The PDK used here is ASAP7 with modified .lib files: the timing, capacitance and power values were changed, while the .lef, .gds and wire RC files are unchanged. All results below are for the modified .lib, and differ from what the original PDK gives.

==> config.mk <==
export PLATFORM = asap7
export DESIGN_NAME = bram_port_arbiter
export DESIGN_NICKNAME = d
export VERILOG_FILES = /design/src/rtl/bram_port_arbiter_pkg.sv /design/src/rtl/bram_port_arbiter_rr_arbiter.sv /design/src/rtl/bram_port_arbiter.sv
export SDC_FILE = /design/constraint.sdc
export NUM_CORES = 1
export LEC_CHECK = 0
export BC_NLDM_LIB_FILES = /design/modified/asap7sc7p5t_AO_RVT_FF_nldm_211120.lib /design/modified/asap7sc7p5t_INVBUF_RVT_FF_nldm_220122.lib /design/modified/asap7sc7p5t_OA_RVT_FF_nldm_211120.lib /design/modified/asap7sc7p5t_SIMPLE_RVT_FF_nldm_211120.lib /design/modified/asap7sc7p5t_SEQ_RVT_FF_nldm_220123.lib
export BUFFER_PORTS_ARGS = -buffer_cell BUFx2_ASAP7_75t_R
export CORE_AREA = 3 3 14 14.2
export CORNER = BC
export CTS_CLUSTER_DIAMETER = 40
export DETAILED_ROUTE_END_ITERATION = 12
export DIE_AREA = 0 0 17 17.2
export GPL_TIMING_DRIVEN = 0
export PLACE_DENSITY = 0.79
export SETUP_SLACK_MARGIN = 15.0
export SYNTH_ARGS = -nofsm -noshare
export SYNTH_HDL_FRONTEND = slang
export SYNTH_SLANG_ARGS = --single-unit
==> constraint.sdc <==
# times in ps, capacitances in fF
create_clock -name clk -period 336 [get_ports clk]
set_clock_uncertainty 15 [all_clocks]
set_input_delay 33.6 -clock clk [delete_from_list [all_inputs] [get_ports clk]]
set_output_delay 33.6 -clock clk [all_outputs]
set_load 5 [all_outputs]
==> src/rtl/bram_port_arbiter_pkg.sv <==
// Shared constants and the read-return tag type for bram_port_arbiter.
// Tag ids are sized for the largest supported requester count (8).
package bram_port_arbiter_pkg;

  localparam int WORD_W     = 32;
  localparam int BYTE_SHIFT = 2;

  localparam logic [3:0] WE_ALL  = 4'hF;
  localparam logic [3:0] WE_NONE = 4'h0;

  localparam int MAX_NREQ = 8;
  localparam int ID_W     = $clog2(MAX_NREQ);

  // One stage of the read-return shift register.
  typedef struct packed {
    logic            valid;
    logic [ID_W-1:0] id;
  } rtag_t;

endpackage

==> src/rtl/bram_port_arbiter_rr_arbiter.sv <==
// Round-robin priority picker: masked priority encoder (double-width rotate).
// Ports: i_req request vector, i_ptr start index; o_gnt one-hot, o_idx binary, o_any.
module bram_port_arbiter_rr_arbiter #(
  parameter int N  = 3,
  parameter int IW = 2
) (
  input  logic [N-1:0]  i_req,
  input  logic [IW-1:0] i_ptr,
  output logic [N-1:0]  o_gnt,
  output logic [IW-1:0] o_idx,
  output logic          o_any
);

  logic [2*N-1:0] w_dbl;
  logic [2*N-1:0] w_rot;
  logic [N-1:0]   w_low;
  logic           w_found;
  int             w_sum;

  // Rotating the doubled vector right by i_ptr puts the
  // highest-priority requester at bit 0.
  always_comb begin
    w_dbl   = {i_req, i_req};
    w_rot   = w_dbl >> i_ptr;
    w_low   = w_rot[N-1:0];
    w_found = 1'b0;
    w_sum   = 0;
    for (int k = 0; k < N; k++) begin
      if (!w_found && w_low[k]) begin
        w_found = 1'b1;
        w_sum   = k + int'(i_ptr);
        if (w_sum >= N) w_sum = w_sum - N;
      end
    end
  end

  assign o_any = w_found;
  assign o_idx = w_found ? IW'(w_sum) : '0;
  assign o_gnt = w_found ? (N'(1) << w_sum) : '0;

endmodule

==> src/rtl/bram_port_arbiter.sv <==
// Shares one 32-bit BRAM port among NREQ requesters: round-robin with locked
// bursts (bounded by MAX_BURST) and RD_LAT-deep routing of read returns.
// Ports: clk/rst; i_req/i_we/i_lock/i_addr/i_wdata per requester;
// o_gnt/o_rvalid/o_rdata back to requesters; o_ram_* / i_ram_dout to BRAM.
module bram_port_arbiter
  import bram_port_arbiter_pkg::*;
#(
  parameter int NREQ      = 3,
  parameter int AW        = 16,
  parameter int RD_LAT    = 1,
  parameter int MAX_BURST = 16
) (
  input  logic                   clk,
  input  logic                   rst,
  input  logic [NREQ-1:0]        i_req,
  input  logic [NREQ-1:0]        i_we,
  input  logic [NREQ-1:0]        i_lock,
  input  logic [NREQ*AW-1:0]     i_addr,
  input  logic [NREQ*WORD_W-1:0] i_wdata,
  output logic [NREQ-1:0]        o_gnt,
  output logic [NREQ-1:0]        o_rvalid,
  output logic [WORD_W-1:0]      o_rdata,
  output logic [WORD_W-1:0]      o_ram_addr,
  output logic [WORD_W-1:0]      o_ram_din,
  input  logic [WORD_W-1:0]      i_ram_dout,
  output logic                   o_ram_en,
  output logic [3:0]             o_ram_we,
  output logic                   o_ram_clk,
  output logic                   o_ram_rst
);

  localparam int IW = $clog2(NREQ);
  localparam int BW = $clog2(MAX_BURST + 1);

  logic [IW-1:0] r_rr_ptr;
  logic          r_hold_v;
  logic [IW-1:0] r_hold_id;
  logic [BW-1:0] r_burst;
  rtag_t         r_pipe [RD_LAT];

  logic [NREQ-1:0]   w_hold_bit;
  logic              w_others;
  logic              w_hold_req;
  logic              w_at_max;
  logic              w_keep;
  logic              w_force;
  logic [IW-1:0]     w_hold_nxt;
  logic [IW-1:0]     w_arb_ptr;
  logic [NREQ-1:0]   w_arb_gnt;
  logic [IW-1:0]     w_arb_idx;
  logic              w_arb_any;
  logic [NREQ-1:0]   w_gnt;
  logic [IW-1:0]     w_gidx;
  logic              w_any;
  logic              w_beat;
  logic              w_g_we;
  logic              w_g_lock;
  logic [AW-1:0]     w_g_addr;
  logic [IW-1:0]     w_g_next;
  rtag_t             w_ret;

  assign w_hold_bit = NREQ'(1) << r_hold_id;
  assign w_others   = |(i_req & ~w_hold_bit);
  assign w_hold_req = r_hold_v & (|(i_req & w_hold_bit));
  assign w_at_max   = (r_burst >= BW'(MAX_BURST));

  // Holder keeps the port until the burst limit, unless nobody else waits.
  assign w_keep  = w_hold_req & (~w_at_max | ~w_others);
  assign w_force = w_hold_req & w_at_max & w_others;

  assign w_hold_nxt =
    (r_hold_id == IW'(NREQ - 1)) ? '0 : r_hold_id + IW'(1);

  // A starved-out holder drops to lowest priority for this pick.
  assign w_arb_ptr = w_force ? w_hold_nxt : r_rr_ptr;

  bram_port_arbiter_rr_arbiter #(
    .N  (NREQ),
    .IW (IW)
  ) u_rr (
    .i_req (i_req),
    .i_ptr (w_arb_ptr),
    .o_gnt (w_arb_gnt),
    .o_idx (w_arb_idx),
    .o_any (w_arb_any)
  );

  assign w_gnt  = w_keep ? w_hold_bit : w_arb_gnt;
  assign w_gidx = w_keep ? r_hold_id : w_arb_idx;
  assign w_any  = w_keep | w_arb_any;
  assign w_beat = w_any & ~rst;

  assign w_g_we   = i_we[w_gidx];
  assign w_g_lock = i_lock[w_gidx];
  assign w_g_addr = i_addr[w_gidx*AW +: AW];
  assign w_g_next =
    (w_gidx == IW'(NREQ - 1)) ? '0 : w_gidx + IW'(1);

  assign o_gnt      = w_beat ? w_gnt : '0;
  assign o_ram_en   = w_beat;
  assign o_ram_we   = (w_beat & w_g_we) ? WE_ALL : WE_NONE;
  assign o_ram_addr = WORD_W'(w_g_addr) << BYTE_SHIFT;
  assign o_ram_din  = i_wdata[w_gidx*WORD_W +: WORD_W];
  assign o_ram_clk  = clk;
  assign o_ram_rst  = 1'b0;
  assign o_rdata    = i_ram_dout;

  assign w_ret    = r_pipe[RD_LAT-1];
  assign o_rvalid = (!rst && w_ret.valid) ?
                    (NREQ'(1) << w_ret.id) : '0;

  always_ff @(posedge clk) begin
    if (rst) begin
      r_rr_ptr  <= '0;
      r_hold_v  <= 1'b0;
      r_hold_id <= '0;
      r_burst   <= '0;
      for (int s = 0; s < RD_LAT; s++) begin
        r_pipe[s].valid <= 1'b0;
        r_pipe[s].id    <= '0;
      end
    end else begin
      if (w_any) begin
        if (w_g_lock) begin
          r_hold_v  <= 1'b1;
          r_hold_id <= w_gidx;
          if (r_hold_v && r_hold_id == w_gidx)
            r_burst <= w_at_max ? r_burst : r_burst + BW'(1);
          else
            r_burst <= BW'(1);
          if (w_force) r_rr_ptr <= w_hold_nxt;
        end else begin
          r_hold_v <= 1'b0;
          r_burst  <= '0;
          r_rr_ptr <= w_g_next;
        end
      end else if (r_hold_v && !w_hold_req) begin
        // Holder let go of req with nobody else asking.
        r_hold_v <= 1'b0;
        r_burst  <= '0;
      end
      r_pipe[0].valid <= w_any & ~w_g_we;
      r_pipe[0].id    <= ID_W'(w_gidx);
      for (int s = 1; s < RD_LAT; s++)
        r_pipe[s] <= r_pipe[s-1];
    end
  end

endmodule

==> asap7_excerpts/config.mk <==
# From asap7/config.mk (excerpt)
# The design's config.mk overrides what is set with ?=.
export DONT_USE_CELLS          = *x1p*_ASAP7* *xp*_ASAP7*
export DONT_USE_CELLS          += SDF* ICG*
export IO_PLACER_H             ?= M4
export IO_PLACER_V             ?= M5
export PLACE_DENSITY ?= 0.60
export MIN_ROUTING_LAYER       ?= M2
export MIN_CLK_ROUTING_LAYER   ?= M4
export MAX_ROUTING_LAYER       ?= M7
==> asap7_excerpts/tech.lef <==
# From asap7/lef/asap7_tech_1x_201209.lef (excerpt)
LAYER M1
  TYPE ROUTING ;
  DIRECTION VERTICAL ;
  PITCH 0.036 ;
  WIDTH 0.018 ;
END M1
LAYER M2
  TYPE ROUTING ;
  DIRECTION HORIZONTAL ;
  WIDTH 0.018 ;
  PITCH 0.045 0.036 ;
END M2
LAYER M3
  TYPE ROUTING ;
  DIRECTION VERTICAL ;
  PITCH 0.036 ;
  WIDTH 0.018 ;
END M3
LAYER M4
  TYPE ROUTING ;
  DIRECTION HORIZONTAL ;
  PITCH 0.048 ;
  WIDTH 0.024 ;
END M4
LAYER M5
  TYPE ROUTING ;
  DIRECTION VERTICAL ;
  PITCH 0.048 ;
  WIDTH 0.024 ;
END M5
LAYER M6
  TYPE ROUTING ;
  DIRECTION HORIZONTAL ;
  PITCH 0.064 ;
  WIDTH 0.032 ;
END M6
LAYER M7
  TYPE ROUTING ;
  DIRECTION VERTICAL ;
  PITCH 0.064 ;
  WIDTH 0.032 ;
  TYPE ROUTING ;
  DIRECTION VERTICAL ;
END M7
# From asap7/lef/asap7sc7p5t_28_R_1x_220121a.lef (excerpt)
SITE asap7sc7p5t
  CLASS CORE ;
  SIZE 0.054 BY 0.270 ;
END asap7sc7p5t
==> asap7_excerpts/setRC.tcl <==
# From asap7/setRC.tcl (excerpt)
# kohm/um and fF/um, for estimates until the routed wires are extracted.
set_layer_rc -layer M2 -resistance 4.62311E-02 -capacitance 1.84542E-01
set_layer_rc -layer M3 -resistance 3.63251E-02 -capacitance 1.53955E-01
set_layer_rc -layer M4 -resistance 2.03083E-02 -capacitance 1.89434E-01
set_layer_rc -layer M5 -resistance 1.93005E-02 -capacitance 1.71593E-01
set_layer_rc -layer M6 -resistance 1.18619E-02 -capacitance 1.76146E-01
set_layer_rc -layer M7 -resistance 1.25311E-02 -capacitance 1.47030E-01
set_wire_rc -signal -resistance 3.23151E-02 -capacitance 1.73323E-01
set_wire_rc -clock -resistance 5.13971E-02 -capacitance 1.44549E-01
==> asap7_excerpts/modified/cells.lib <==
/* modified .lib (not the original values) */
/* An excerpt, not the whole library; the values are the modified ones that the flow read. It holds,
   for a selection of cell families, the type with the most instances after synthesis of run 1. The
   tables are samples, cut to their first index points. Units and nominal conditions, the same in
   each file, are given once. Everything else is left out. */
/* /design/modified/asap7sc7p5t_AO_RVT_FF_nldm_211120.lib (modified) */
library (asap7sc7p5t_AO_RVT_FF_nldm_211120) {
  delay_model : table_lookup;
  capacitive_load_unit (1,ff);
  leakage_power_unit : "1pW";
  time_unit : "1ps";
  voltage_unit : "1V";
  nom_voltage : 0.77;
  lu_table_template (delay_template_7x7_x1) {
    variable_1 : input_net_transition;
    variable_2 : total_output_net_capacitance;
  }
  power_lut_template (power_template_7x7_x1) {
    variable_1 : input_transition_time;
    variable_2 : total_output_net_capacitance;
  }
  cell (AO21x1_ASAP7_75t_R) {
    area : 0.08748;
    leakage_power () {
      value : 198.477;
    }
    pin (Y) {
      direction : output;
      function : "(A1 * A2) + (B)";
      max_capacitance : 46.08;
      timing () {
        related_pin : "A1";
        timing_sense : positive_unate;
        timing_type : combinational;
        cell_rise (delay_template_7x7_x1) {
          index_1 ("5, 10, 20");
          index_2 ("0.72, 1.44");
          values ( \
            "13.9052, 16.4704", \
            "14.8953, 17.4647", \
            "16.5346, 19.151" \
          );
        }
      }
      internal_power () {
        related_pin : "B";
        when : "(!A1 * !A2)";
        rise_power (power_template_7x7_x1) {
          index_1 ("5, 10");
          index_2 ("0.72, 1.44");
          values ( \
            "0.150721, 0.157812", \
            "0.143484, 0.149319" \
          );
        }
      }
    }
    pin (A1) {
      direction : input;
      capacitance : 0.77501;
      rise_capacitance : 0.77501;
      fall_capacitance : 0.764496;
    }
    pin (A2) {
      direction : input;
      capacitance : 0.792716;
      rise_capacitance : 0.792716;
      fall_capacitance : 0.792501;
    }
    pin (B) {
      direction : input;
      capacitance : 0.793079;
      rise_capacitance : 0.783523;
      fall_capacitance : 0.793079;
    }
  }
}
/* /design/modified/asap7sc7p5t_INVBUF_RVT_FF_nldm_220122.lib (modified) */
library (asap7sc7p5t_INVBUF_RVT_FF_nldm_211120) {
  lu_table_template (delay_template_7x7_x1) {
    variable_1 : input_net_transition;
    variable_2 : total_output_net_capacitance;
  }
  power_lut_template (power_template_7x7_x1) {
    variable_1 : input_transition_time;
    variable_2 : total_output_net_capacitance;
  }
  cell (BUFx2_ASAP7_75t_R) {
    area : 0.0729;
    leakage_power () {
      value : 167.869;
    }
    pin (Y) {
      direction : output;
      function : "A";
      max_capacitance : 92.16;
      timing () {
        related_pin : "A";
        timing_sense : positive_unate;
        timing_type : combinational;
        cell_rise (delay_template_7x7_x1) {
          index_1 ("5, 10");
          index_2 ("1.44, 2.88, 5.76");
          values ( \
            "14.7579, 17.4177, 22.1339", \
            "16.5312, 19.1842, 23.9033" \
          );
        }
      }
      internal_power () {
        related_pin : "A";
        rise_power (power_template_7x7_x1) {
          index_1 ("5, 10");
          index_2 ("1.44, 2.88");
          values ( \
            "0.247838, 0.259148", \
            "0.240419, 0.250268" \
          );
        }
      }
    }
    pin (A) {
      direction : input;
      capacitance : 0.484715;
      rise_capacitance : 0.484715;
      fall_capacitance : 0.484433;
    }
  }
  cell (INVx1_ASAP7_75t_R) {
    area : 0.04374;
    leakage_power () {
      value : 82.1928;
    }
    pin (Y) {
      direction : output;
      function : "!A";
      max_capacitance : 46.08;
      timing () {
        related_pin : "A";
        timing_sense : negative_unate;
        timing_type : combinational;
        cell_rise (delay_template_7x7_x1) {
          index_1 ("5, 10");
          index_2 ("0.72, 1.44, 2.88");
          values ( \
            "4.42733, 6.11076, 9.4072", \
            "5.68724, 7.54427, 10.8259" \
          );
        }
      }
    }
    pin (A) {
      direction : input;
      capacitance : 0.587996;
      rise_capacitance : 0.587963;
      fall_capacitance : 0.587996;
    }
  }
}
/* /design/modified/asap7sc7p5t_OA_RVT_FF_nldm_211120.lib (modified) */
library (asap7sc7p5t_OA_RVT_FF_nldm_211120) {
  lu_table_template (delay_template_7x7_x1) {
    variable_1 : input_net_transition;
    variable_2 : total_output_net_capacitance;
  }
  cell (OA21x2_ASAP7_75t_R) {
    area : 0.10206;
    leakage_power () {
      value : 196.532;
    }
    pin (Y) {
      direction : output;
      function : "(A1 * B) + (A2 * B)";
      max_capacitance : 92.16;
      timing () {
        related_pin : "A1";
        timing_sense : positive_unate;
        timing_type : combinational;
        cell_rise (delay_template_7x7_x1) {
          index_1 ("5, 10, 20");
          index_2 ("1.44, 2.88");
          values ( \
            "12.3085, 14.3", \
            "13.4586, 15.4506", \
            "15.6636, 17.6351" \
          );
        }
      }
    }
    pin (A1) {
      direction : input;
      capacitance : 0.717294;
      rise_capacitance : 0.707739;
      fall_capacitance : 0.717294;
    }
    pin (A2) {
      direction : input;
      capacitance : 0.752248;
      rise_capacitance : 0.752248;
      fall_capacitance : 0.752168;
    }
    pin (B) {
      direction : input;
      capacitance : 0.738132;
      rise_capacitance : 0.738132;
      fall_capacitance : 0.729932;
    }
  }
}
/* /design/modified/asap7sc7p5t_SIMPLE_RVT_FF_nldm_211120.lib (modified) */
library (asap7sc7p5t_SIMPLE_RVT_FF_nldm_250407) {
  lu_table_template (delay_template_7x7) {
    variable_1 : input_net_transition;
    variable_2 : total_output_net_capacitance;
  }
  power_lut_template (power_template_7x7) {
    variable_1 : input_transition_time;
    variable_2 : total_output_net_capacitance;
  }
  cell (AND2x2_ASAP7_75t_R) {
    area : 0.08748;
    cell_leakage_power : 233.957;
    leakage_power () {
      value : 233.957;
    }
    pin (Y) {
      direction : output;
      function : "(A * B)";
      max_capacitance : 92.16;
      timing () {
        related_pin : "A";
        timing_sense : positive_unate;
        timing_type : combinational;
        cell_rise (delay_template_7x7) {
          index_1 ("5, 10");
          index_2 ("1.44, 2.88, 5.76");
          values ( \
            "19.6441, 23.0078, 28.8101", \
            "20.9553, 24.3158, 30.1105" \
          );
        }
      }
      internal_power () {
        related_pin : "B";
        rise_power (power_template_7x7) {
          index_1 ("5, 10");
          index_2 ("1.44, 2.88");
          values ( \
            "0.43888, 0.453536", \
            "0.432244, 0.445054" \
          );
        }
      }
    }
    pin (A) {
      direction : input;
      capacitance : 0.480698;
      rise_capacitance : 0.480698;
      fall_capacitance : 0.471101;
    }
    pin (B) {
      direction : input;
      capacitance : 0.490459;
      rise_capacitance : 0.489718;
      fall_capacitance : 0.490459;
    }
  }
  cell (NAND2x1_ASAP7_75t_R) {
    area : 0.08748;
    cell_leakage_power : 99.311;
    leakage_power () {
      value : 99.311;
    }
    pin (Y) {
      direction : output;
      function : "(!A) + (!B)";
      max_capacitance : 46.08;
      timing () {
        related_pin : "A";
        timing_sense : negative_unate;
        timing_type : combinational;
        cell_rise (delay_template_7x7) {
          index_1 ("5, 10, 20");
          index_2 ("0.72, 1.44, 2.88");
          values ( \
            "5.50601, 6.92761, 9.691", \
            "6.66973, 8.09982, 10.882", \
            "8.72895, 10.4305, 13.3224" \
          );
        }
      }
    }
    pin (A) {
      direction : input;
      capacitance : 1.12214;
      rise_capacitance : 1.12214;
      fall_capacitance : 1.08712;
    }
    pin (B) {
      direction : input;
      capacitance : 1.12377;
      rise_capacitance : 1.1221;
      fall_capacitance : 1.12377;
    }
  }
  cell (NOR2x1_ASAP7_75t_R) {
    area : 0.08748;
    cell_leakage_power : 85.7823;
    leakage_power () {
      value : 85.7823;
    }
    pin (Y) {
      direction : output;
      function : "(!A * !B)";
      max_capacitance : 46.08;
      timing () {
        related_pin : "A";
        timing_sense : negative_unate;
        timing_type : combinational;
        cell_rise (delay_template_7x7) {
          index_1 ("5, 10, 20");
          index_2 ("0.72, 1.44");
          values ( \
            "5.62883, 7.19599", \
            "6.63989, 8.25707", \
            "7.94246, 9.87059" \
          );
        }
      }
    }
    pin (A) {
      direction : input;
      capacitance : 1.04586;
      rise_capacitance : 1.01064;
      fall_capacitance : 1.04586;
    }
    pin (B) {
      direction : input;
      capacitance : 1.06002;
      rise_capacitance : 1.06002;
      fall_capacitance : 1.05814;
    }
  }
  cell (OR3x1_ASAP7_75t_R) {
    area : 0.08748;
    cell_leakage_power : 176.192;
    leakage_power () {
      value : 176.192;
    }
    pin (Y) {
      direction : output;
      function : "(A) + (B) + (C)";
      max_capacitance : 46.08;
      timing () {
        related_pin : "A";
        timing_sense : positive_unate;
        timing_type : combinational;
        cell_rise (delay_template_7x7) {
          index_1 ("5, 10, 20");
          index_2 ("0.72, 1.44, 2.88");
          values ( \
            "8.4877, 10.2562, 13.5709", \
            "9.68337, 11.4541, 14.7752", \
            "11.3166, 13.1128, 16.4794" \
          );
        }
      }
    }
    pin (A) {
      direction : input;
      capacitance : 0.83673;
      rise_capacitance : 0.83673;
      fall_capacitance : 0.835158;
    }
    pin (B) {
      direction : input;
      capacitance : 0.784879;
      rise_capacitance : 0.769869;
      fall_capacitance : 0.784879;
    }
    pin (C) {
      direction : input;
      capacitance : 0.827223;
      rise_capacitance : 0.810449;
      fall_capacitance : 0.827223;
    }
  }
  cell (TIELOx1_ASAP7_75t_R) {
    area : 0.04374;
    cell_leakage_power : 3.7934;
    leakage_power () {
      value : 3.7934;
    }
    pin (L) {
      direction : output;
      function : "0";
    }
  }
}
/* /design/modified/asap7sc7p5t_SEQ_RVT_FF_nldm_220123.lib (modified) */
library (asap7sc7p5t_SEQ_RVT_FF_nldm_220123) {
  lu_table_template (delay_template_7x7) {
    variable_1 : input_net_transition;
    variable_2 : total_output_net_capacitance;
  }
  cell (DFFHQNx1_ASAP7_75t_R) {
    area : 0.2916;
    leakage_power () {
      value : 204.949;
    }
    pin (QN) {
      direction : output;
      function : "IQN";
      max_capacitance : 46.08;
      timing () {
        related_pin : "CLK";
        timing_sense : non_unate;
        timing_type : rising_edge;
        cell_rise (delay_template_7x7) {
          index_1 ("5, 10, 20");
          index_2 ("0.72, 1.44");
          values ( \
            "40.8434, 44.8743", \
            "42.7466, 46.7294", \
            "45.849, 49.8822" \
          );
        }
      }
    }
    pin (CLK) {
      direction : input;
      capacitance : 0.485469;
      rise_capacitance : 0.481228;
      fall_capacitance : 0.485469;
    }
    pin (D) {
      direction : input;
      capacitance : 0.577855;
      rise_capacitance : 0.577855;
      fall_capacitance : 0.575908;
    }
    ff (IQN,IQNN) {
      clocked_on : "CLK";
      next_state : "!D";
    }
  }
}
Results with the modified .lib:
## Word-level counts from Yosys, hierarchy flattened

Memory sizes are Yosys's and may differ from the RTL's.
Index checks and enable logic that the tools add are counted.

| storage, ports and cells | value |
|---|---|
| register bits | 10 |
| latch bits | 0 |
| memory bits (writable) | 3 |
| memory bits (read-only) | 0 |
| bits of input ports | 187 |
| memories kept | 1 |

| operators by class | value |
|---|---|
| add/sub/neg operators | 8 |
| multipliers | 0 |
| divide/modulo/power cells | 0 |
| $lt $le $gt $ge | 5 |
| equality and inequality tests | 4 |
| shift operators | 6 |
| mux-type cells | 39 |
| bitwise operators | 16 |
| reduce and logical (&&, ||, !) cells | 16 |

Memories:

| memory | words | width | read ports | clocked after memory_dff | wr ports | line | RTL |
|---|---|---|---|---|---|---|---|
| r_pipe | 1 | 3 | 1 | 0 | 2 | bram_port_arbiter.sv:39 | `rtag_t r_pipe [RD_LAT];` |

Operators with widths:

| kind | count |
|---|---|
| $mux W32 | 6 |
| $shiftx A96 B8 Y32 | 1 |
| $ge A32 B3 Y1 const B | 2 |
| $sub A32 B3 Y32 const B | 2 |
| $shiftx A48 B7 Y16 | 1 |
| $shl A1 B32 Y3 const A | 1 |
| $mux W5 | 5 |
| $mux W3 | 6 |
| $mux W2 | 8 |
| $reduce_or A3 Y1 | 4 |
| $mux W1 | 11 |
| $and A1 B1 Y1 | 7 |
| $and A3 B3 Y3 | 2 |
| $shr A6 B2 Y3 | 1 |
| $add A5 B1 Y5 const B | 1 |
| $ge A5 B5 Y1 const B | 1 |
| $logic_and A1 B1 Y1 | 5 |
| $add A2 B1 Y2 const B | 2 |
| $bmux W1 S2 | 2 |
| $eq A2 B2 Y1 const B | 2 |
| $logic_not A1 Y1 | 4 |
| $mux W4 | 1 |
| $ne A4 B4 Y1 const B | 1 |
| $not A1 Y1 | 4 |
| 12 further kinds | 14 |

## Depth between registers and ports, before layout

Gate-level depths: netlist of run 1.

| depth | value |
|---|---|
| depth in word-level cells | 22 |
| mapped depth | 12 |
| gate-level depth less buffers | 10 |

## By module

From an unflattened synthesis of run 1, not the netlist that was laid out.

| unflattened totals | value |
|---|---|
| cells, all modules | 418 |
| area, all modules | 40.868 um^2 |

By module, submodules not included:

| module | times used | cells each | area an instance (um^2) | sequential area each (um^2) |
|---|---|---|---|---|
| bram_port_arbiter | 1 | 403 | 39.453 | 3.791 |
| bram_port_arbiter_rr_arbiter | 1 | 15 | 1.414 | 0.000 |

## The excerpt's cells in the synthesized netlist of run 1

Instances and area:

| cell | count | total area (um^2) |
|---|---|---|
| AND2x2 | 72 | 6.299 |
| BUFx2 | 66 | 4.811 |
| AO21x1 | 55 | 4.811 |
| INVx1 | 14 | 0.612 |
| DFFHQNx1 | 13 | 3.791 |
| NOR2x1 | 10 | 0.875 |
| OA21x2 | 8 | 0.816 |
| NAND2x1 | 8 | 0.700 |
| OR3x1 | 6 | 0.525 |
| TIELOx1 | 1 | 0.044 |
| types not in the excerpt (28) | 171 | 21.637 |
| all cells | 424 | 44.921 |

Results with the modified .lib:
==> run metrics, run 1 <==
first-pass iteration count of the detailed router=3; post-synthesis instance area=44.9 um2; I/O Pins=296; die area=292 um2; sequential area share after synthesis=8.44%; Detailed Route Iter0 Violations=65; fin. max-slew vios=0; worst setup margin=-107 ps; flop and latch count out of synthesis=13; Required @ worst endpoint=287 ps; Die Y=17.2 um; WHS Path Cells=5; final number of setup-violating endpoints=64; Yosys warning total=1; CP Cell Sequence=BUFx6f -> AND2x4 -> AO211x2 -> AND2x4 -> AND4x2 -> OA31x2 -> OA21x2 -> AOI21x1 -> BUFx6f -> BUFx6f -> AND2x4 -> AO21x1 -> AO21x2 -> BUFx6f; routed len/inst=2.86 um; minimum clock period=443 ps; leakage power=129 nW; PD cells=13100 nW/um2; status=finished, violations left; startpoint class of the critical path=flip-flop; detailed placer's ending HPWL=1.97 mm; worst skew pair latency=60 ps; Clock Pin Slew Worst Setup and Hold Paths=14 ps; Worst IR Drop VDD=0.00623 V; area of the multi-input gates=34.3 um2; crit path DAT=394 ps; mean number of vias per cell=6.37; fin cells=822; Max stage delay on crit path=46 ps; top cells by area, synth=AND2x4 16%, AND2x2 14%, AO21x2 11%; GRT Overall Usage=9.01%; failing checks=setup timing; dpl cells=764; Layout area overhead=72.5%; Tot Pwr=0.00101 W; most frequent CP cell=BUFx6f; Worst path slowest cell=DFFHQNx1; Synth area leader=AND2x4; number of global-route vias before repair=5179; largest net degree at the start of global routing=11; area occupied by registers=3.79 um2; crit path max fanout=5; # diodes=0; Gate Count Post-Synth=424; fillcell total=631; CTS tree=done; WS Path Type=flip-flop to output pin; Reg2Reg Depth=15; Final Hold Fails=0; std cell rows=40; vias=5236; relative slew slack=84.6%; Worst Tran Pin Value=49.3 ps; Die W=17 um; TNS Setup=-5692 ps; Nets=930; first-pass GRT wire length=3.24 mm; Total Wirelength=2.35 mm; DRC=0; Port Buffer Count=244; Syn Area/Cell=0.106 um2; Hold Path Class=input pin to flip-flop; layout cell share with drive strength beyond 1=79.1%; post-detailed-route count of antenna-violating nets=0; total grt overflow=0; Starting Density=37.9%; RSZ-0062 raised after global routing=yes; top cell type's share of synthesized area=15.9%; Achievable Freq=2260 MHz; core area=118 um2; routability congestion estimate=0.524; Tcrit/Tclk final=132%; Max Cap Viol=0; Setup crit end kind=output pin; Netlist cell types=38; hold_ws=3.82 ps
-- where the power goes --
group          switching, W  leakage, nW  total [W]  internal (W)
Sequential       0.00000396         2.88  0.0000822     0.0000783
Combinational      0.000357          125   0.000842      0.000485
Clock             0.0000308         1.13  0.0000902     0.0000594
Total              0.000392          129    0.00101      0.000622
-- routing by layer --
metal  track usage, %  wire length (um)
M2               14.7               626
M3               16.4               955
M4               6.69               447
M5               7.01               324
M6                  0                 0
M7                  0                 0
-- kinds of logic after synthesis --
| group | after synthesis | synth area share (%) |
|---|---|---|
| simple gates | 170 | 40.5 |
| compound gates | 144 | 34.4 |
| buf+inv | 96 | 16.6 |
| flops | 13 | 8.44 |
| other cells | 1 | 0.0974 |
-- placed cells by master, fill, tap and decap left out, types with 2 or more instances in the layout --
cell        n
AO21x2     51
DFFHQNx1   13
AND3x1      8
OR3x1       6
TIELOx1    17
NOR2x1     10
OA211x2     7
INVx1      14
NOR3x1      2
BUFx4f      4
AND2x2     66
NAND2x1     7
OA21x2      8
AO32x1      4
BUFx12f     6
AOI21x1     5
OA31x2      7
AO21x1     54
BUFx2     259
OR5x1       2
AND2x4     55
OAI21x1     2
BUFx4       6
OR4x1       4
AND4x2      2
INVx3       2
OR2x2       2
BUFx3      24
OAI22x1     3
BUFx6f     82
-- area by class of cell --
class | count | share of cell area, %
inverters | 16 | 0.978
repair buffers | 293 | 35.4
well taps | 80 | 3.01
multi-input cells | 315 | 44.2
flip-flops and latches | 13 | 4.89
tie cells | 17 | 0.959
plain buffers | 80 | 9.56
clock buffers | 8 | 0.978
-- worst paths after layout --
path	to	slack, ps	start
min	r_hold_id[1]	4	i_lock[2]
max	o_ram_addr[7]	-107	r_hold_id[0]
min reg2reg	r_burst[3]	39	r_burst[3]
max reg2reg	r_burst[1]	-28	r_hold_id[0]
-- state kept, by name, indices dropped and copies added, names as in the netlist --
| name | count |
|---|---|
| r_burst | 5 |
| r_rr_ptr | 2 |
| r_pipe | 3 |
| r_hold_v | 1 |
| r_hold_id | 2 |
-- stage by stage --
stage | util (%) | instance area [um2] | worst slack (ps)
after floorplan | - | 46.1 | -26.3
after global placement | 55.9 | 66.2 | -63.3
after detailed placement | 55.9 | 66.2 | -65.3
after CTS | 63.7 | 75.5 | -113
after global routing | 65.5 | 77.5 | -116
final | 65.5 | 77.5 | -107
-- synthesized netlist by cell type, drive strengths merged --
cell and n:
NAND3 1, OA21 8, BUF 80, AO221 1, INV 16, DFFHQN 13, OR2 2, OAI21 2
OAI22 3, TIELO 1, NOR2 10, OR4 4, OA222 1, AO32 4, OA211 7, AND4 3
AOI21 4, AND5 1, AND2 121, NAND2 8, AO21 105, NOR3 2, AND3 9, AO211 1
OR5 2, OA31 7, AOI221 1, OR3 7
-- worst max-delay path, delay by kind of cell, from the launching register on --
kind / cells / cell delay, ps
DFF: 1 / 46
AOI/OAI and AO/OA: 6 / 107
buffers and inverters: 4 / 74
and+or+nand+nor: 4 / 100
-- timing repair --
action,in CTS,in global routing
setup buffers,25,12
gates cloned,6,0
endpoints found under the setup margin,65,66
hold buffers,8,0
gates resized for setup,191,16
hold endpoints to repair,6,0
pin swaps,16,13
Note: power is estimated with default switching activity, not from simulation.
==> inputs of run 2 (changes only) <==
Settings changed: CORE_AREA 3 3 14 14.2 to 3 3 13.1 13.3, DIE_AREA 0 0 17 17.2 to 0 0 16.1 16.3, PLACE_DENSITY 0.79 to 0.88.
Clock period 336 ps to 520 ps, I/O delays scaled along.
Results with the modified .lib:
==> run 2 against run 1 <==
The flow now finishes without violations. Non-clock buffer count is 50 lower. Clock power decreased by 50%. Global-route usage grew 0.38 points.
==> run metrics, run 2 (synthesized netlist as in run 1, its figures left out) <==
final number of setup-violating endpoints=0 (-100%); TNS Setup=0 ps (+5692 ps); Achievable Freq=2100 MHz; mean number of vias per cell=6.33 (-0.63%); Clock Pin Slew Worst Setup and Hold Paths=19 ps (+6 ps); Reg2Reg Depth=12 (-3); most common cell after layout, fill and taps aside=BUFx2; Worst path slowest cell=DFFHQNx1; max reg flops=5 (unchanged); Setup crit end kind=output pin; # diodes=0 (unchanged); first-pass GRT wire length=3.00 mm (-7.4%); r2r startpoint=r_hold_id[0]; WP buf/inv=4 (unchanged); largest net degree at the start of global routing=11 (unchanged); Hold Path End=r_rr_ptr[1]; M3 routed WL=803 um (-16%); WHS Path Cells=3 (-2); commonest non-fill, non-tap cells in the layout=317 x BUFx2, 72 x AND2x2, 55 x AO21x1, 50 x AO21x2, 49 x AND2x4; reg-to-reg endpoint=r_burst[1]; post-CTS setup buffers=0 (-100%); relative slew slack=71.9% (-13 points); crit path max fanout=10 (+5); Largest regs=r_burst: 5 flops, r_pipe: 3 flops; Layout area overhead=47.1%; Worst Tran Pin Value=90.0 ps (+40.7 ps); final core utilization=65.9% (+0.38 points); Nets=879 (-5.5%); HP Start=i_lock[1]; core area=100 um2 (-15%); die area=262 um2 (-10%); Detailed Route Iter0 Violations=43 (-34%); largest delay contributor family on the critical path=compound AO/OA/AOI/OAI gates; worst skew pair latency=49 ps (-12 ps); post-detailed-route count of antenna-violating nets=0 (unchanged); Max Cap Viol=0 (unchanged); worst reg2reg setup slack=162 ps (+190 ps); CP Cell Sequence=BUFx6f -> INVx2 -> AO211x2 -> AND2x4 -> AND4x2 -> AO21x2 -> OA21x2 -> AOI21x1 -> BUFx6f -> AND2x4 -> AO21x1 -> AO21x2 -> BUFx2; detailed placer's ending HPWL=2.00 mm (+1.7%); # hold bufs at CTS=0 (-8); CTS resizes=0 (-100%); routability congestion estimate=0.526 (+0.29%); fillcell total=551 (-13%); Port Buffer Count=244 (unchanged); number of global-route vias before repair=4725 (-8.8%); CTS tree=done; std cell rows=37 (-7.5%); Worst IR Drop VDD=0.00286 V (-54%); total grt overflow=0 (unchanged); routed len/inst=2.84 um (-0.81%); Die Y=16.3 um (-5.2%); Hold Path Class=input pin to flip-flop; Max stage delay on crit path=46 ps (about the same); GRT Overall Usage=9.39% (+0.38 points); Most flops, register=r_burst; WS Path Type=flip-flop to output pin; M4 wire length=479 um (+7.2%); Required @ worst endpoint=453 ps (+166 ps); I/O Pins=296 (unchanged); Starting Density=44.8% (+6.8 points); crit path DAT=410 ps (+15 ps); DRC=0 (unchanged); vias=4842 (-7.5%); first-pass iteration count of the detailed router=4 (+1); minimum clock period=477 ps; PD cells=7800 nW/um2 (-40%); Total Wirelength=2.17 mm (-7.7%); M2 Wirelength=567 um (-9.4%); leakage power=103 nW (-20%); fin. max-slew vios=0 (unchanged); layout cell share with drive strength beyond 1=77.1% (-2.0 points); startpoint class of the critical path=flip-flop; Die W=16.1 um (-5.3%); Final Hold Fails=0 (unchanged); status=completed; Tcrit/Tclk final=91.6%; RSZ-0062 raised after global routing=no
## run 2: how the worst max path moves through the flow
stage / start / cells past startpoint / endpoint
after floorplan: i_req[2] / 11 / o_ram_we[1]
after global placement: i_req[0] / 13 / o_ram_din[25]
after detailed placement: i_req[0] / 13 / o_ram_din[26]
after CTS: r_hold_id[0] / 13 / o_ram_din[26]
after global routing: r_hold_id[0] / 13 / o_ram_din[26]
final: r_hold_id[0] / 13 / o_ram_addr[14]
## run 2: stage by stage
stage                     hold WS, ps  instances  cell area [um2]  worst slack [ps]  power, W
final                            4.25        765             66.1              43.5  0.000516
after global placement           37.6        758             65.6              94.3  0.000482
after global routing             2.11        765             66.1              28.4  0.000534
after detailed placement         40.0        758             65.6              93.2  0.000486
after floorplan                  36.5        440             45.6               122  0.000379
after CTS                        3.41        765             66.1              45.4  0.000519
## run 2: final cells by class
class                   count  area (um2)  area share, %
well taps                  74        2.16           3.27
multi-input cells         314        33.6           50.9
flip-flops and latches     13        3.79           5.74
repair buffers            243        17.7           26.8
tie cells                  17       0.744           1.13
inverters                  16       0.729           1.10
plain buffers              80        6.74           10.2
clock buffers               8       0.583          0.883
## run 2: power by group
part / internal [W] / leakage, nW / switching [W]
Sequential: 0.0000503 / 2.88 / 0.00000252
Combinational: 0.000210 / 99.5 / 0.000207
Clock: 0.0000251 / 0.755 / 0.0000204
Total: 0.000285 / 103 / 0.000230
## run 2: metal layers
metal	share of wire (%)	global-route usage [%]	vias to the layer above
M7	0	0	-
M6	0	0	6
M5	15	7.46	6
M4	22	9.60	168
M3	37	15.6	482
M2	26	14.6	2270
M1	-	-	1910
## run 2: tightest hold or removal path, stage by stage
cell	delay, ps
BUFx2	14
OA222x2	13
NOR2x1	5
==> inputs of run 3 (changes only) <==
Settings changed: CTS_BUF_LIST from default to BUFx4_ASAP7_75t_R BUFx8_ASAP7_75t_R.
Results with the modified .lib:
==> run 3 against run 2 <==
Clock power increased by 34%. Critical endpoint is now o_ram_din[26]. Sequential cell count unchanged. Cell count increased by 0.13%. Register-to-register slack improved by 2 ps.
==> run metrics, run 3 (synthesized netlist as in run 1, its figures left out) <==
status=completed; dpl cells=758 (unchanged); core area=100 um2 (unchanged); Reg2Reg Depth=12 (unchanged); RSZ-0062 raised after global routing=no; Starting Density=44.8% (unchanged); WS Path Type=flip-flop to output pin; fillcell total=552 (+0.18%); first-pass iteration count of the detailed router=3 (-1); P_int=0.000301 W (+5.6%); CTS tree=done; final number of setup-violating endpoints=0 (unchanged); post-CTS setup buffers=0 (unchanged); mean number of vias per cell=6.37 (+0.61%); Worst Tran Pin Value=88.9 ps (-1.10 ps); grt M3 use=15.6% (about the same); worst skew pair latency=61 ps (+12 ps); fin cells=766 (+0.13%); Port Buffer Count=244 (unchanged); # diodes=0 (unchanged); relative slew slack=72.2% (+0.35 points); PD cells=8010 nW/um2 (+2.6%); Comb pwr share=78.6% (-2.3 points); Largest regs=r_burst: 5 flops, r_pipe: 3 flops; sw frac=43.3% (-1.3 points); first-pass GRT wire length=3.01 mm (about the same); commonest non-fill, non-tap cells in the layout=311 x BUFx2, 72 x AND2x2, 55 x AO21x1, 50 x AO21x2, 49 x AND2x4; Layout area overhead=47.7%; Die W=16.1 um (unchanged); GRT Overall Usage=9.39% (unchanged); Hold Path Class=input pin to flip-flop; Clock power frac=11.4% (+2.6 points); layout cell share with drive strength beyond 1=77.2% (about the same); post-detailed-route count of antenna-violating nets=0 (unchanged); number of global-route vias before repair=4738 (+0.28%); routed len/inst=2.84 um (-0.13%); vias=4878 (+0.74%); Total Wirelength=2.17 mm (unchanged); most used routing layer=M3; Clock Pin Slew Worst Setup and Hold Paths=14 ps (-5 ps); minimum clock period=488 ps (+11.7 ps); most common cell after layout, fill and taps aside=BUFx2; Detailed Route Iter0 Violations=59 (+37%); Final Hold Fails=0 (unchanged); largest net degree at the start of global routing=11 (unchanged); Worst IR Drop VDD=0.00286 V (about the same); Setup crit end kind=output pin; fin. max-slew vios=0 (unchanged); CTS resizes=0 (unchanged); M2 Track Usage GR=14.6% (about the same); max reg flops=5 (unchanged); leakage power=104 nW (+0.51%); Tot Pwr=0.000532 W (+3.1%); sequential share of power=10.0% (-0.2 points); routability congestion estimate=0.526 (unchanged); DRC=0 (unchanged); startpoint class of the critical path=flip-flop; WHS Path Cells=4 (+1); Max Cap Viol=0 (unchanged); final core utilization=66.1% (+0.28 points); Switching Power=0.000230 W (about the same); TNS Setup=0 ps (unchanged); hold_ws=0.949 ps (-3.30 ps); std cell rows=37 (unchanged); total grt overflow=0 (unchanged); Achievable Freq=2050 MHz (-2.4%); crit path DAT=421 ps (+12 ps); Required @ worst endpoint=453 ps (about the same); detailed placer's ending HPWL=2.00 mm (unchanged); crit path max fanout=10 (unchanged); Tcrit/Tclk final=93.9% (+2.3 points); die area=262 um2 (unchanged); Nets=880 (+0.11%); Most flops, register=r_burst; Die Y=16.3 um (unchanged); GR Util M4=9.60% (unchanged); I/O Pins=296 (unchanged)
## run 3: cell types whose count changed in the layout (fill, tap and decap cells not counted)
cell,delta
BUFx2,-6
BUFx4,+7
## run 3: worst paths after layout
path / startpoint / slack [ps] / endpoint
max: r_hold_id[0] / 32 / o_ram_din[26]
min: i_we[2] / 0.9 / r_pipe[0][2]
min reg2reg: r_burst[3] / 40 / r_burst[3]
max reg2reg: r_hold_id[0] / 164 / r_burst[1]
## run 3: routing by layer
layer | wire [um] | vias up | part of all wire, %
M7 | 0 | - | 0
M6 | 0 | 6 | 0
M5 | 323 | 6 | 15
M2 | 573 | 2310 | 26
M4 | 473 | 168 | 22
M3 | 802 | 476 | 37
M1 | - | 1912 | -
## run 3: critical path: stages (launching register included)
cell	delay [ps]
DFFHQNx1	45
BUFx6f	21
INVx2	14
AO211x2	31
AND2x4	21
AND4x2	42
AO21x2	27
OA21x2	18
AOI21x1	23
BUFx6f	29
AND2x4	21
AO21x1	19
AO21x2	19
BUFx2	23
## run 3: timing repair
action                                  CTS  global route
hold endpoints to repair                  1             0
endpoints found under the setup margin    0             0
hold buffers                              1             0
## run 3: per-stage QoR
stage,setup WS [ps],cell area (um2)
floorplan,122,45.6
global placement,94.3,65.6
detailed placement,93.2,65.6
CTS,34.8,66.4
global route,18.8,66.4
finish,31.8,66.4
## run 3: power groups by stage
stage          Sequential, W  Combinational, W    Clock, W
5_1_grt            0.0000532          0.000433   0.0000638
6_report           0.0000531          0.000418   0.0000608
3_5_place_dp       0.0000545          0.000419   0.0000120
3_3_place_gp       0.0000544          0.000416   0.0000120
4_1_cts            0.0000530          0.000420   0.0000615
2_1_floorplan      0.0000542          0.000316  0.00000871
## run 3: layout make-up
type                            instances  area (um2)  share of cell area, %
Timing Repair Buffer                  244        17.8                   26.8
Sequential cell                        13        3.79                   5.71
Tap cell                               74        2.16                   3.25
Buffer                                 80        6.74                   10.2
Clock buffer                            8       0.787                   1.19
Tie cell                               17       0.744                   1.12
Multi-Input combinational cell        314        33.6                   50.7
Inverter                               16       0.729                   1.10
